`config.mk`:
```
export PLATFORM = ihp-sg13g2
export DESIGN_NAME = muldiv_unit
export DESIGN_NICKNAME = d
export VERILOG_FILES = /design/src/rtl/riscv_pkg.sv /design/src/rtl/muldiv_datapath.sv /design/src/rtl/muldiv_unit.sv
export SDC_FILE = /design/constraint.sdc
export NUM_CORES = 1
export LEC_CHECK = 0
export BUFFER_PORTS_ARGS = -buffer_cell sg13g2_buf_2
export CORE_MARGIN = 17
export CORE_UTILIZATION = 47
export DETAILED_ROUTE_END_ITERATION = 7
export PLACE_DENSITY_LB_ADDON = 0.2
export SETUP_SLACK_MARGIN = 0.1
export SLEW_MARGIN = 5
export SYNTH_ARGS = -nofsm -noshare
export SYNTH_HDL_FRONTEND = slang
export SYNTH_SLANG_ARGS = --single-unit
```
`constraint.sdc`:
```
create_clock -name clk_i -period 3.55 [get_ports clk_i]
set_input_delay 0.1775 -clock clk_i [delete_from_list [all_inputs] [get_ports clk_i]]
set_output_delay 0.1775 -clock clk_i [all_outputs]
set_load 0.02 [all_outputs]
```
`src/rtl/riscv_pkg.sv`:
```
// Shared RV32 definitions: XLEN, M-extension funct3 encodings and muldiv FSM types.
package riscv_pkg;

    localparam int unsigned XLEN = 32;

    localparam logic [2:0] FUNCT3_MUL    = 3'b000;
    localparam logic [2:0] FUNCT3_MULH   = 3'b001;
    localparam logic [2:0] FUNCT3_MULHSU = 3'b010;
    localparam logic [2:0] FUNCT3_MULHU  = 3'b011;
    localparam logic [2:0] FUNCT3_DIV    = 3'b100;
    localparam logic [2:0] FUNCT3_DIVU   = 3'b101;
    localparam logic [2:0] FUNCT3_REM    = 3'b110;
    localparam logic [2:0] FUNCT3_REMU   = 3'b111;

    typedef enum logic [1:0] {
        IDLE = 2'd0,
        CALC = 2'd1,
        DONE = 2'd2
    } muldiv_state_t;

    localparam int unsigned MULDIV_CNT_W = $clog2(XLEN);

endpackage

```
`src/rtl/muldiv_datapath.sv`:
```
// Radix-2 shift/accumulate registers shared by the iterative multiply and restoring divide.
module muldiv_datapath #(
    parameter int unsigned XLEN = 32
) (
    input  logic            clk_i,
    input  logic            rst_ni,
    input  logic            load_i,
    input  logic            step_i,
    input  logic            div_i,
    input  logic [XLEN-1:0] a_i,
    input  logic [XLEN-1:0] lo_i,
    output logic [XLEN-1:0] hi_nxt_o,
    output logic [XLEN-1:0] lo_nxt_o
);

    logic [XLEN-1:0] a_q;
    logic [XLEN-1:0] hi_q;
    logic [XLEN-1:0] lo_q;
    logic [XLEN:0]   sum;
    logic [XLEN:0]   shifted;
    logic [XLEN:0]   diff;

    // Multiply: {hi,lo} holds partial product over the shifting multiplier.
    // Divide: hi is the partial remainder, lo shifts dividend out and quotient in.
    always_comb begin
        sum     = {1'b0, hi_q} + (lo_q[0] ? {1'b0, a_q} : '0);
        shifted = {hi_q, lo_q[XLEN-1]};
        diff    = shifted - {1'b0, a_q};
        if (div_i) begin
            if (!diff[XLEN]) begin
                hi_nxt_o = diff[XLEN-1:0];
                lo_nxt_o = {lo_q[XLEN-2:0], 1'b1};
            end else begin
                hi_nxt_o = shifted[XLEN-1:0];
                lo_nxt_o = {lo_q[XLEN-2:0], 1'b0};
            end
        end else begin
            hi_nxt_o = sum[XLEN:1];
            lo_nxt_o = {sum[0], lo_q[XLEN-1:1]};
        end
    end

    always_ff @(posedge clk_i or negedge rst_ni) begin
        if (!rst_ni) begin
            a_q  <= '0;
            hi_q <= '0;
            lo_q <= '0;
        end else if (load_i) begin
            a_q  <= a_i;
            hi_q <= '0;
            lo_q <= lo_i;
        end else if (step_i) begin
            hi_q <= hi_nxt_o;
            lo_q <= lo_nxt_o;
        end
    end

endmodule

```
`src/rtl/muldiv_unit.sv`:
```
// Iterative RV32M multiply/divide unit with valid/ready handshake and flush.
// Optional: define MULDIV_FAST_MUL_EN for single-cycle combinational multiplies.
module muldiv_unit
    import riscv_pkg::*;
#(
    parameter int unsigned XLEN = riscv_pkg::XLEN
) (
    input  logic            clk_i,
    input  logic            rst_ni,
    input  logic            req_valid_i,
    output logic            req_ready_o,
    input  logic [2:0]      funct3_i,
    input  logic [XLEN-1:0] rs1_i,
    input  logic [XLEN-1:0] rs2_i,
    input  logic [4:0]      rd_i,
    input  logic            flush_i,
    output logic            resp_valid_o,
    input  logic            resp_ready_i,
    output logic [XLEN-1:0] result_o,
    output logic [4:0]      rd_o,
    output logic            busy_o
);

    localparam int unsigned CNT_W = $clog2(XLEN);

    muldiv_state_t   state_q;
    logic [2:0]      op_q;
    logic            sa_q;
    logic            sb_q;
    logic [4:0]      rd_q;
    logic [CNT_W-1:0] cnt_q;

    logic            accept;
    logic            in_div;
    logic            s1_in;
    logic            s2_in;
    logic            sign_a;
    logic            sign_b;
    logic [XLEN-1:0] mag_a;
    logic [XLEN-1:0] mag_b;
    logic            div_zero;
    logic            div_ovf;
    logic            special;
    logic [XLEN-1:0] special_res;
    logic            fast_mul;
    logic [XLEN-1:0] fast_res;
    logic            dp_load;
    logic            dp_step;
    logic            dp_div;
    logic [XLEN-1:0] hi_nxt;
    logic [XLEN-1:0] lo_nxt;
    logic [2*XLEN-1:0] prod;
    logic [XLEN-1:0] quot;
    logic [XLEN-1:0] rem;
    logic [XLEN-1:0] calc_res;

    assign req_ready_o = (state_q == IDLE) && !flush_i;
    assign busy_o      = (state_q != IDLE);
    assign accept      = req_valid_i && req_ready_o;
    assign in_div      = funct3_i[2];

    always_comb begin
        s1_in = 1'b0;
        s2_in = 1'b0;
        case (funct3_i)
            FUNCT3_MULH, FUNCT3_DIV, FUNCT3_REM: begin
                s1_in = 1'b1;
                s2_in = 1'b1;
            end
            FUNCT3_MULHSU: s1_in = 1'b1;
            default: ;
        endcase
    end

    assign sign_a = s1_in && rs1_i[XLEN-1];
    assign sign_b = s2_in && rs2_i[XLEN-1];
    assign mag_a  = sign_a ? -rs1_i : rs1_i;
    assign mag_b  = sign_b ? -rs2_i : rs2_i;

    // Divide-by-zero and signed overflow bypass the datapath entirely.
    always_comb begin
        div_zero = in_div && (rs2_i == '0);
        div_ovf  = ((funct3_i == FUNCT3_DIV) || (funct3_i == FUNCT3_REM)) &&
                   (rs1_i == {1'b1, {(XLEN-1){1'b0}}}) && (rs2_i == '1);
        special  = div_zero || div_ovf;
        if (div_zero)
            special_res = funct3_i[1] ? rs1_i : '1;
        else
            special_res = funct3_i[1] ? '0 : {1'b1, {(XLEN-1){1'b0}}};
    end

`ifdef MULDIV_FAST_MUL_EN
    logic signed [XLEN:0]     fa;
    logic signed [XLEN:0]     fb;
    logic signed [2*XLEN+1:0] fp;

    assign fa       = {s1_in && rs1_i[XLEN-1], rs1_i};
    assign fb       = {s2_in && rs2_i[XLEN-1], rs2_i};
    assign fp       = fa * fb;
    assign fast_mul = !in_div;
    assign fast_res = (funct3_i == FUNCT3_MUL) ? fp[XLEN-1:0] : fp[2*XLEN-1:XLEN];
`else
    assign fast_mul = 1'b0;
    assign fast_res = '0;
`endif

    assign dp_load = accept && !special && !fast_mul;
    assign dp_step = (state_q == CALC);
    assign dp_div  = op_q[2];

    muldiv_datapath #(
        .XLEN (XLEN)
    ) u_datapath (
        .clk_i    (clk_i),
        .rst_ni   (rst_ni),
        .load_i   (dp_load),
        .step_i   (dp_step),
        .div_i    (dp_div),
        .a_i      (in_div ? mag_b : mag_a),
        .lo_i     (in_div ? mag_a : mag_b),
        .hi_nxt_o (hi_nxt),
        .lo_nxt_o (lo_nxt)
    );

    // Sign fix-up uses the final step's combinational value so the result registers on the last CALC edge.
    always_comb begin
        prod = {hi_nxt, lo_nxt};
        if (sa_q ^ sb_q)
            prod = -prod;
        quot = (sa_q ^ sb_q) ? -lo_nxt : lo_nxt;
        rem  = sa_q ? -hi_nxt : hi_nxt;
        case (op_q)
            FUNCT3_MUL:                                calc_res = prod[XLEN-1:0];
            FUNCT3_MULH, FUNCT3_MULHSU, FUNCT3_MULHU:  calc_res = prod[2*XLEN-1:XLEN];
            FUNCT3_DIV, FUNCT3_DIVU:                   calc_res = quot;
            default:                                   calc_res = rem;
        endcase
    end

    always_ff @(posedge clk_i or negedge rst_ni) begin
        if (!rst_ni) begin
            state_q      <= IDLE;
            op_q         <= '0;
            sa_q         <= 1'b0;
            sb_q         <= 1'b0;
            rd_q         <= '0;
            cnt_q        <= '0;
            resp_valid_o <= 1'b0;
            result_o     <= '0;
            rd_o         <= '0;
        end else if (flush_i) begin
            state_q      <= IDLE;
            resp_valid_o <= 1'b0;
        end else begin
            case (state_q)
                IDLE: begin
                    if (accept) begin
                        op_q <= funct3_i;
                        sa_q <= sign_a;
                        sb_q <= sign_b;
                        rd_q <= rd_i;
                        if (special || fast_mul) begin
                            result_o     <= special ? special_res : fast_res;
                            rd_o         <= rd_i;
                            resp_valid_o <= 1'b1;
                            state_q      <= DONE;
                        end else begin
                            cnt_q   <= CNT_W'(XLEN - 1);
                            state_q <= CALC;
                        end
                    end
                end
                CALC: begin
                    if (cnt_q == '0) begin
                        result_o     <= calc_res;
                        rd_o         <= rd_q;
                        resp_valid_o <= 1'b1;
                        state_q      <= DONE;
                    end else begin
                        cnt_q <= cnt_q - 1'b1;
                    end
                end
                DONE: begin
                    if (resp_ready_i) begin
                        resp_valid_o <= 1'b0;
                        state_q      <= IDLE;
                    end
                end
                default: state_q <= IDLE;
            endcase
        end
    end

endmodule

```
==> results by stage, run 1 <==
Yosys:
- The area of the mapped netlist is 33300 um2.
- The most used flip-flop cell after synthesis is dfrbpq_1.
- The sequential-to-total area share from yosys stat is between 20% and 30%.
- The post-synthesis register bit count is 151.
- When the netlist entered floorplanning its net count stood at 2907.
- The number of different library cells in the post-synthesis netlist is between 40 and 50.
- The number of warnings reported in the yosys synthesis log is 1.
- Dividing the synthesized area by the synthesized cell count gives 11.8 um2.
- The cell count after synthesis is 2830.

Status:
- The flow ran to the end, but the final reports show violations.
- The final reports fail on max-fanout violations.

Clocking:
- The cell chosen for the clock root is buf_8.
- The number of clock buffers inserted by TritonCTS is just under 50.
- The clock passes through at most 3 buffers.
- Clock latency on the worst-skew pair, taken at its later pin, is ~0.38 ns.
- The clock tree synthesis step divided the H-tree into 5 levels.
- TritonCTS built the clock tree.
- Clock-pin slew was measured on the worst setup and hold paths at roughly 0.030 ns.
- The number of sinks handled by clock tree synthesis is 151.

Routing:
- Dividing the detail-routed wire length by the instance count gives 29.3 um.
- The routed layout has 20600 vias.
- The vias per cell is approximately 6.7.
- The wire length after detailed routing is about 89000 um.
- In this run, the number of DRC markers left after iteration 0 of detailed routing was around 1700.
- Once detail routing completed, the nets flagged for antenna violations numbered 0.
- Before antenna repair, the detailed router went through 7 iterations.
- The remaining design rule violation count is 0.

STA:
- The max-fanout violation count is 1.
- Setup violations remaining at the end of the flow were counted as 0.
- The final count of pins violating max slew is 0.
- At the pin with the least slew margin, the transition time is roughly 0.50 ns.
- The portion of the clock cycle consumed by the worst path in the final layout is 93.0%.
- The number of hold violations in the final report was 0.
- The headroom to the max-slew limit is between 70 and 80%.
- Based on the critical path, the design can be clocked at up to about 300 MHz.
- The final worst clock skew is around 0.015 ns.
- The aggregate negative setup slack is 0 ns.
- Setup repair after global routing could not meet its margin everywhere.
- The final worst hold slack is 0.0358 ns.
- The time the worst path needs with I/O delays and setup is about 3.3 ns.

Setup path:
- STA puts the critical path data required time at 3.80 ns.
- The most critical setup path has its startpoint at u_datapath.hi_q[25]$_DFFE_PN0P_.
- The largest fanout of any net on the critical path is 8.
- The setup path with the least slack is of type register to register.
- The worst setup path is captured at a register.
- The element type at the critical path start is a register.
- The startpoint of the worst-slack reg-to-reg timing path is u_datapath.hi_q[25]$_DFFE_PN0P_.
- The critical path data arrival time is 3.55 ns.

Finish:
- The final net count is about 3100.
- The number of antenna cells inserted is 0.
- After filler insertion, the fill cell instance count of the layout stands at roughly 4200.
- Excluding fillers, the count of instances in the completed layout stands at approximately 3000.
- From synthesis to final layout, the design area changed by 8.56%.
- The share of cells above drive strength 1 is 10.0%.
- Leaving out fill and tap cells, the most frequent cell in the layout is o21ai_1.
- Leaving out fill and tap cells, the most frequent cells in the layout are 375 x o21ai_1, 369 x nand2_1, 358 x buf_1, 222 x nor2_1, 168 x a21oi_1.

GRT:
- The overall global routing resource usage is between 10 and 15%.
- The via count of the first global-routing pass came to ~20000.
- The largest net degree at the start of global routing is 17.
- The global-route wire length before repair is 135000 um.
- The number of antenna violations at the first check in global routing is 0.
- After global routing the overflow that remains totals 0.

Pwr:
- Power spread over the standard cell area amounts to roughly 330 nW/um2.
- The static leakage power is about 2.2 uW.
- The maximum vdd ir drop is just over 8 mV.

Floorplan:
- The floorplan die width is 300 um.
- The number of top-level pins is about 120.
- The die area is approximately 90000 um2.
- The vertical die dimension is ~300 um.
- The number of tap instances is 0.
- The number of cell rows is slightly below 70.
- The initial utilization of the core area, before any placement, comes to about half.
- In this run the standard cell core region covers 69400 um2.

Run:
- The tool flagged a number of max-cap violations equal to 0.

Placement:
- The congestion estimate from routability-driven global placement came to approximately 0.56.
- The half-perimeter wire length of the detailed placement result is ~74000 um.
- The count of buffers inserted at the top-level ports is approximately 120.
- Once placement completed, the tool counted placed cells totaling just under 3000.

Worst hold path:
- The tightest min-delay check is of the primary input to register type.
- The beginning of the worst hold path is funct3_i[1].
-- cells by family (layout without fill, tap and decap cells) --
family,count (synthesis),after routing,synth area share [%]
AND/OR/NAND/NOR,1198,1198,31.6
multiplexers,60,60,3.27
buffers and inverters,475,694,11.7
flip-flops,151,151,22.2
AO/OA/AOI/OAI,730,730,21.9
XOR/XNOR,216,216,9.40
-- stage by stage --
stage / worst slack (ns) / instance area [um2] / power (uW) / utilization (%)
floorplan: 0.518 / 33300 / 8010 / -
global placement: -0.00523 / 33900 / 9370 / 48.9
detailed placement: -0.0675 / 33900 / 9460 / 48.9
CTS: 0.104 / 35600 / 11500 / 51.3
global route: 0.0282 / 36200 / 12500 / 52.2
finish: 0.250 / 36200 / 11800 / 52.2
-- critical path: stages (launching register included) --
cell and delay, ns:
dfrbpq_2 0.21, xnor2_1 0.11, nand4_1 0.15, buf_2 0.12, or4_1 0.22, nor4_2 0.16
nand2_1 0.08, a21o_1 0.12, a221oi_1 0.21, buf_8 0.15, buf_8 0.09, o21ai_1 0.07
buf_4 0.10, nor4_2 0.14, buf_2 0.14, and3_2 0.18, nand3_1 0.18, nor2_2 0.14
a21oi_2 0.08, xnor2_1 0.11, a221oi_1 0.21, buf_2 0.13, o21ai_1 0.07
-- report_power, final --
group | total, uW | internal [uW] | switching, uW
Clock | 1980 | 1340 | 631
Sequential | 3180 | 2850 | 325
Combinational | 6650 | 2590 | 4060
-- sequential cells by signal, indices dropped and copies added, names as in the netlist, 3 cells and up --
signal and flops:
rd_q 5, op_q 3, cnt_q 5, rd_o 5, u_datapath.hi_q 32, u_datapath.a_q 32, result_o 32, u_datapath.lo_q 32
-- worst paths after layout --
| path | endpoint | slack, ns | depth (start not counted) |
|---|---|---|---|
| hold reg to reg | rd_o[2]$_DFFE_PN0P_ | 0.28 | 2 |
| hold / removal | op_q[1]$_DFFE_PN0P_ | 0.04 | 2 |
| min in group asynchronous | result_o[23]$_DFFE_PN0P_ | 0.08 | 1 |
| setup reg to reg | result_o[18]$_DFFE_PN0P_ | 0.25 | 22 |
| setup / recovery | result_o[18]$_DFFE_PN0P_ | 0.25 | 22 |
| max in group asynchronous | result_o[1]$_DFFE_PN0P_ | 2.46 | 5 |
-- layer usage --
layer | global-route usage (%) | up-vias | routed length, um
Metal4 | 0.467 | 0 | 5360
Metal1 | - | 10200 | -
Metal5 | 0 | - | 0
Metal2 | 29.5 | 9628 | 41900
Metal3 | 21.4 | 775 | 42000
-- synth_stat cells, types with 4 or more instances --
cell type | n | share of area, %
buf_1 | 254 | 5.5
or3_1 | 23 | 0.88
or4_1 | 27 | 1.2
nor3_1 | 82 | 2.2
nor2_1 | 224 | 4.9
a22oi_1 | 60 | 2.0
nand2b_1 | 70 | 1.9
nor3_2 | 4 | 0.20
dfrbpq_1 | 151 | 22
nor2b_1 | 56 | 1.5
and3_2 | 6 | 0.23
and2_1 | 57 | 1.6
and4_1 | 10 | 0.44
nand3_1 | 97 | 2.6
nand4_1 | 36 | 1.2
and3_1 | 20 | 0.76
nand2_1 | 372 | 8.1
a221oi_1 | 72 | 3.1
nor4_1 | 38 | 1.2
a21oi_1 | 176 | 4.8
nand3b_1 | 10 | 0.38
or2_1 | 45 | 1.2
buf_8 | 12 | 0.85
nor2_2 | 4 | 0.13
inv_1 | 99 | 1.6
xnor2_1 | 139 | 6.1
buf_2 | 77 | 2.1
o21ai_1 | 375 | 10
nor4_2 | 11 | 0.72
xor2_1 | 77 | 3.4
buf_4 | 29 | 1.3
a21o_1 | 46 | 1.8
mux2_1 | 60 | 3.3
-- area by class of cell --
class / count / area [um2] / area share, %
multi-input combinational: 2204 / 22300 / 61.5
clock inverter: 9 / 49.0 / 0.135
timing repair buffer: 535 / 4380 / 12.1
sequential: 151 / 7420 / 20.5
inverter: 101 / 561 / 1.55
clock buffer: 49 / 1500 / 4.16
-- timing repair --
item	in CTS	in global routing
setup buffers	3	39
pin swaps	3	42
endpoints found under the hold margin	9	0
hold buffers	5	0
endpoints found under the setup margin	8	31
gates resized for setup	3	58
(Power assumes the default switching activity.)
==> inputs of run 2 (changes only) <==
- clock period: 3.55 -> 2.7 ns (I/O delays scaled with it)
==> run 2 against run 1 <==
  * The run ends with max-fanout violations, negative setup slack unresolved
  * Largest cell class unchanged
  * Non-clock buffer count is 605 higher
  * First-iteration DRC count is 7.0% higher
  * Flip-flop and latch count stayed put
  * Total power is 51% higher
  * Hold slack better by 0.0051 ns
  * Sequential share of layout area is 2.9 points lower
  * Critical endpoint is now result_o[30]$_DFFE_PN0P_
==> results by stage, run 2 (synthesized netlist as in run 1, its figures left out) <==
Clocking:
- The clock slew at the register clock pins of the worst setup and hold paths was 0.03 ns (about the same).
- The number of levels in the clock H-tree is 5 (unchanged).
- The clock latency on the worst-skew pair is 0.39 ns (about the same).
- The root buffer cell chosen for the clock tree is buf_8.
- The number of sinks handled by clock tree synthesis is 151 (unchanged).
- TritonCTS built the clock tree.
- The maximum clock insertion buffer count is 3 (unchanged).
- The number of clock buffers inserted by TritonCTS was 49 (unchanged).

Setup path:
- The largest incremental delay on the critical path is 0.21 ns (about the same).
- In this design, the critical path's most frequently occurring cell is buf_1.
- The required arrival time at the worst endpoint is 2.97 ns (-0.83 ns).
- The largest fanout of any net on the critical path is 8 (unchanged).
- The sort of element at the end of the critical path is a register.
- The critical path data arrival time was 3.55 ns (about the same).
- The worst setup path is launched from a register.
- The critical path buffer and inverter count is 12 (+6).
- The largest delay contributor family on the critical path is buffers and inverters.
- In this run the critical register-to-register path is launched from u_datapath.a_q[6]$_DFFE_PN0P_.
- The setup path with the least slack is of type register to register.
- The slowest stage cell on the critical path is dfrbpq_1.
- Tracing the worst setup path back leads to its startpoint at u_datapath.a_q[6]$_DFFE_PN0P_.

STA:
- The final setup violation count is 37 (+37).
- The transition at the pin with the smallest max-transition slack is 0.555 ns (+0.0536 ns).
- The time the worst path needs with I/O delays and setup is 3.28 ns (-0.0164 ns).
- The final count of pins violating max slew was 0 (unchanged).
- The max-fanout violation count came to 1 (unchanged).
- Setup repair after global routing could not meet its margin everywhere.
- The fmax came to 305 MHz (+0.50%).
- The final worst hold slack is 0.0410 ns (+0.00515 ns).
- The portion of the clock cycle consumed by the worst path in the final layout is 122% (+29 points).
- The final worst clock skew is 0.0170 ns (+0.00213 ns).
- The number of hold violations in the final report is 0 (unchanged).
- The headroom to the max-slew limit is 77.8% (-2.1 points).
- The least setup slack across all paths after layout is -0.584 ns (-0.834 ns).

Status:
- The final reports fail on max-fanout violations, negative setup slack.
- The flow ran to the end, but the final reports show violations.

Routing:
- The average wire per cell in the routed design is 26.6 um (-9.2%).
- The remaining design rule violation count is 0 (unchanged).
- The wire length after detailed routing was 97200 um (+8.8%).
- The first-pass iteration count of the detailed router is 5 (-2).
- The vias per cell is 6.26 (-7.1%).
- The number of DRC markers after the initial detailed-route iteration is 1770 (+7.0%).
- The via count of the routed design is 22900 (+11%).
- The remaining number of nets flagged by the antenna check after routing was 0 (unchanged).

Pwr:
- The static leakage power is 1.94 uW (-13%).
- The total power is 17800 uW (+51%).
- The maximum vdd ir drop is 11.5 mV (+39%).
- The ratio of total power to cell area is 423 nW/um2 (+30%).

GRT:
- The Metal3 global-route usage was 22.6% (+1.3 points).
- The via count of the first global-routing pass was 22200 (+11%).
- The global-route wire length before repair is 147000 um (+8.4%).
- The total global routing overflow came to 0 (unchanged).
- The Metal4 layer usage reported by global route is 1.05% (+0.58 points).
- The Metal2 capacity usage during global routing is 32.0% (+2.5 points).
- The overall global routing resource usage is 13.7% (+1.0 points).
- The number of antenna violations at the first check in global routing is 0 (unchanged).
- The most used routing layer in global routing is Metal2.
- The largest net degree at the start of global routing came to 17 (unchanged).

Finish:
- The number of antenna cells inserted is 0 (unchanged).
- The top cell types in the final layout, fill and taps aside, are 793 x buf_1, 375 x o21ai_1, 347 x nand2_1, 251 x buf_2, 210 x nor2_1.
- The storage element area is 7410 um2 (-0.12%).
- The share of the core filled with cells in the final layout is 60.7% (+8.5 points).
- The combined area of the multi-input logic cells is 22600 um2 (+1.5%).
- The final net count is 3724 (+19%).
- The area growth from synthesis to final layout is 26.3%.
- The share of cells above drive strength 1 is 14.5% (+4.5 points).
- The leading cell type in the layout, fill and taps excluded is buf_1.
- The filler cell count came to 3917 (-6.0%).

Floorplan:
- The number of tap instances is 0 (unchanged).
- The area of the core is 69400 um2 (unchanged).
- The die area is 90200 um2 (unchanged).
- The number of top-level pins came to 117 (unchanged).
- The floorplan die width is 300 um (unchanged).
- The initial standard-cell utilization of the core came to 48.1% (unchanged).
- The number of cell rows is 69 (unchanged).
- The vertical die dimension is 300 um (unchanged).

Run:
- The total of max-cap violations is 0 (unchanged).

Worst hold path:
- The type of the worst min-delay path is primary input to register.
- The beginning of the worst hold path is rs1_i[11].

Placement:
- The final estimated routing congestion in global placement was 0.564 (+0.45%).
- The count of buffers inserted at the top-level ports is 116 (unchanged).
- The half-perimeter wire length of the detailed placement result is 79400 um (+7.6%).
==> run 2: area by class of cell <==
cell class,count,area share [%]
sequential,151,17.6
inverter,101,1.32
clock inverter,9,0.116
clock buffer,49,3.57
multi-input combinational,2204,53.7
timing repair buffer,1140,23.7
==> run 2: metal layers <==
| layer | vias up | wire (um) |
|---|---|---|
| Metal3 | 1027 | 44200 |
| Metal5 | - | 65 |
| Metal1 | 11400 | - |
| Metal2 | 10500 | 45500 |
| Metal4 | 12 | 7360 |
==> run 2: tightest hold or removal path: stages <==
cell	delay (ns)
buf_2	0.08
o21ai_1	0.10
o21ai_1	0.07
==> run 2: report_power, final <==
group | total, uW | internal [uW] | switching, uW
registers | 4060 | 3750 | 317
logic | 11100 | 4940 | 6170
clock network | 2630 | 1770 | 861
total | 17800 | 10500 | 7350
==> run 2: final timing paths <==
path                                                  end  slack (ns)  cells after the start
min                              result_o[11]$_DFFE_PN0P_        0.04                      3
max in group asynchronous            cnt_q[1]$_DFFE_PN0P_        1.83                      4
max                              result_o[30]$_DFFE_PN0P_       -0.58                     27
max reg2reg                      result_o[30]$_DFFE_PN0P_       -0.58                     27
min reg2reg                           rd_o[0]$_DFFE_PN0P_        0.29                      2
min in group asynchronous  u_datapath.hi_q[6]$_DFFE_PN0P_        0.16                      2
==> run 2: per-stage QoR <==
stage	TNS (ns)	cells	setup slack [ns]	cell area, um2
global route	-23.24	3654	-0.764	42100
floorplan	-15.05	2830	-0.281	33800
global placement	-39.88	3453	-0.664	38200
finish	-16.36	3654	-0.584	42100
CTS	-12.36	3593	-0.461	41200
detailed placement	-47.58	3453	-0.779	38200
==> run 2: timing repair <==
| action | CTS | global route |
|---|---|---|
| endpoints found under the hold margin | 16 | 0 |
| endpoints found under the setup margin | 59 | 110 |
| setup buffers | 70 | 61 |
| pin swaps | 123 | 91 |
| hold buffers | 12 | 0 |
| resized for setup | 145 | 75 |
==> inputs of run 3 (changes only) <==
- clock period: 2.7 -> 3 ns (I/O delays scaled with it)
==> run 3 against run 2 <==
  * The flow still finishes with violations (max-fanout violations, negative setup slack)
  * Clock skew decreased by 0.0083 ns
  * Die area unchanged
  * Non-clock buffer count decreased by 182
  * First-iteration DRC count increased by 1.1%
  * Fmax increased by 3.5%
  * Clock power decreased by 11%
  * Global-route usage decreased by 0.50 points
  * Hold slack got worse by 0.015 ns
  * Critical path type unchanged
  * Largest cell class unchanged
==> results by stage, run 3 (synthesized netlist as in run 1, its figures left out) <==
GRT:
- The largest net degree at the start of global routing came to 17 (unchanged).
- The overall global routing resource usage is 13.2% (-0.50 points).
- The via count of the first global-routing pass is 21600 (-2.8%).
- The total global routing overflow is 0 (unchanged).
- The global-route wire length before repair is 142000 um (-3.4%).
- The number of antenna violations at the first check in global routing was 0 (unchanged).

Floorplan:
- The number of top-level pins was 117 (unchanged).
- The area of the core was 69400 um2 (unchanged).
- The number of cell rows is 69 (unchanged).
- The die area is 90200 um2 (unchanged).
- The vertical die dimension came to 300 um (unchanged).
- The floorplan die width came to 300 um (unchanged).
- The number of tap instances is 0 (unchanged).
- The initial standard-cell utilization of the core is 48.1% (unchanged).

Finish:
- The share of the core filled with cells in the final layout is 58.1% (-2.6 points).
- The storage element area is 7410 um2 (about the same).
- The filler cell count came to 3993 (+1.9%).
- Leaving out fill and tap cells, the most frequent cell in the layout is buf_1.
- The area growth from synthesis to final layout is 20.8%.
- In the layout the commonest cells are 658 x buf_1, 375 x o21ai_1, 361 x nand2_1, 236 x buf_2, 215 x nor2_1.
- The final net count is 3542 (-4.9%).
- The combined area of the multi-input logic cells came to 22500 um2 (-0.48%).
- The number of antenna cells inserted is 0 (unchanged).
- The share of cells above drive strength 1 is 13.4% (-1.1 points).

Placement:
- The worst-case setup slack after placement is -0.279 ns (+0.500 ns).
- The half-perimeter wire length of the detailed placement result is 76700 um (-3.4%).
- The final estimated routing congestion in global placement is 0.556 (-1.3%).
- The count of buffers inserted at the top-level ports is 116 (unchanged).

Routing:
- The first-pass iteration count of the detailed router came to 7 (+2).
- The number of DRC markers after the initial detailed-route iteration was 1789 (+1.1%).
- The remaining number of nets flagged by the antenna check after routing came to 0 (unchanged).
- The average wire per cell in the routed design is 26.8 um (+0.66%).
- The via count of the routed design is 22200 (-3.1%).
- The vias per cell is 6.39 (+1.9%).
- The wire length after detailed routing is 92900 um (-4.4%).
- The remaining design rule violation count came to 0 (unchanged).

STA:
- The least setup slack across all paths after layout is -0.173 ns (+0.411 ns).
- The aggregate negative setup slack was -2.45 ns (+13.91 ns).
- The time the worst path needs with I/O delays and setup is 3.17 ns (-0.111 ns).
- The number of hold violations in the final report is 0 (unchanged).
- The portion of the clock cycle consumed by the worst path in the final layout is 106% (-16 points).
- The final worst hold slack is 0.0257 ns (-0.0153 ns).
- The final setup violation count is 29 (-22%).
- The headroom to the max-slew limit is 79.2% (+1.4 points).
- The final worst clock skew is 0.00866 ns (-0.00833 ns).
- The final count of pins violating max slew was 0 (unchanged).
- The fmax came to 315 MHz (+3.5%).
- Setup repair after global routing could not meet its margin everywhere.
- The transition at the pin with the smallest max-transition slack is 0.521 ns (-0.0345 ns).
- The max-fanout violation count is 1 (unchanged).

Setup path:
- The critical path data arrival time is 3.43 ns (-0.12 ns).
- The required arrival time at the worst endpoint is 3.26 ns (+0.29 ns).
- The worst setup path is of the register to register kind.
- The element type at the critical path start is a register.
- The most common cell type on the critical path is buf_1.
- The count of cells along the worst register-to-register path is 30 (+11%).
- The largest incremental delay on the critical path is 0.20 ns (about the same).
- The largest fanout of any net on the critical path is 5 (-3).
- The sort of element at the end of the critical path is a register.
- The largest individual stage delay along the critical path comes from the cell dfrbpq_2.

Clocking:
- The clock slew at the register clock pins of the worst setup and hold paths is 0.03 ns (about the same).
- The maximum clock insertion buffer count is 3 (unchanged).
- The CTS tree is built.
- The cell chosen for the clock root is buf_8.
- The number of levels in the clock H-tree is 5 (unchanged).
- The number of clock buffers inserted by TritonCTS is 49 (unchanged).
- The clock latency on the worst-skew pair is 0.38 ns (about the same).
- The number of sinks handled by clock tree synthesis is 151 (unchanged).

Worst hold path:
- The count of cells along the worst hold path is 2 (-1).
- The type of the worst min-delay path is primary input to register.

Pwr:
- The static leakage power is 2.03 uW (+4.9%).
- The ratio of total power to cell area is 382 nW/um2 (-9.6%).
- The maximum vdd ir drop is 27.3 mV (+140%).

Status:
- The run finished, with violations left.
- The final reports fail on max-fanout violations, negative setup slack.

Run:
- The total of max-cap violations is 0 (unchanged).
[run 3: cell types whose count changed in the layout (fill, tap and decap cells not counted), sizes merged]
| cell | change |
|---|---|
| buf | -178 |
| dlygate4sd3 | -4 |
[run 3: report_power, final]
part	switching [uW]	internal, uW
registers	302	3370
logic	5330	4060
clock network	743	1590
[run 3: area by class of cell]
type,count,share of cell area [%]
multi-input cells,2204,55.9
repair buffers,958,20.5
flip-flops and latches,151,18.4
clock buffers,49,3.73
inverters,101,1.39
clock inverters,9,0.122
[run 3: final timing paths]
path                       slack (ns)                      startpoint                         endpoint
hold / removal                   0.03                     funct3_i[1]              op_q[1]$_DFFE_PN0P_
setup reg to reg                -0.17  u_datapath.hi_q[3]$_DFFE_PN0P_         result_o[23]$_DFFE_PN0P_
setup / recovery                -0.17  u_datapath.hi_q[3]$_DFFE_PN0P_         result_o[23]$_DFFE_PN0P_
min in group asynchronous        0.04                          rst_ni  u_datapath.lo_q[25]$_DFFE_PN0P_
hold reg to reg                  0.29         result_o[9]$_DFFE_PN0P_          result_o[9]$_DFFE_PN0P_
max in group asynchronous        2.11                          rst_ni  u_datapath.hi_q[15]$_DFFE_PN0P_
[run 3: repair_timing]
| action | 4_1_cts | 5_1_grt |
|---|---|---|
| hold buffers | 7 | 1 |
| hold endpoints to repair | 12 | 1 |
| pin swaps | 90 | 112 |
| endpoints found under the setup margin | 32 | 37 |
| resized for setup | 69 | 84 |
| setup buffers | 51 | 31 |
[run 3: worst max-delay path, delay by kind of cell (launching register included)]
family	cells	cell delay, ns
AOI/OAI and AO/OA	4	0.44
xor gates and xnor gates	1	0.14
buffers and inverters	14	1.07
DFF	1	0.20
and+or+nand+nor	11	1.21
[run 3: through the flow]
step	std cells	total power (uW)	cell area, um2
floorplan	2830	9490	33400
global placement	3324	12000	37200
detailed placement	3324	12200	37200
CTS	3440	14900	39600
global route	3472	16400	40300
finish	3472	15400	40300
[run 3: per-layer routing]
layer   global-route usage, %  up-vias  wire (um)
Metal5                      0        -         77
Metal1                      -    11000          -
Metal2                   30.6    10200      43100
Metal4                   1.27        8       7140
Metal3                   21.8      976      42600
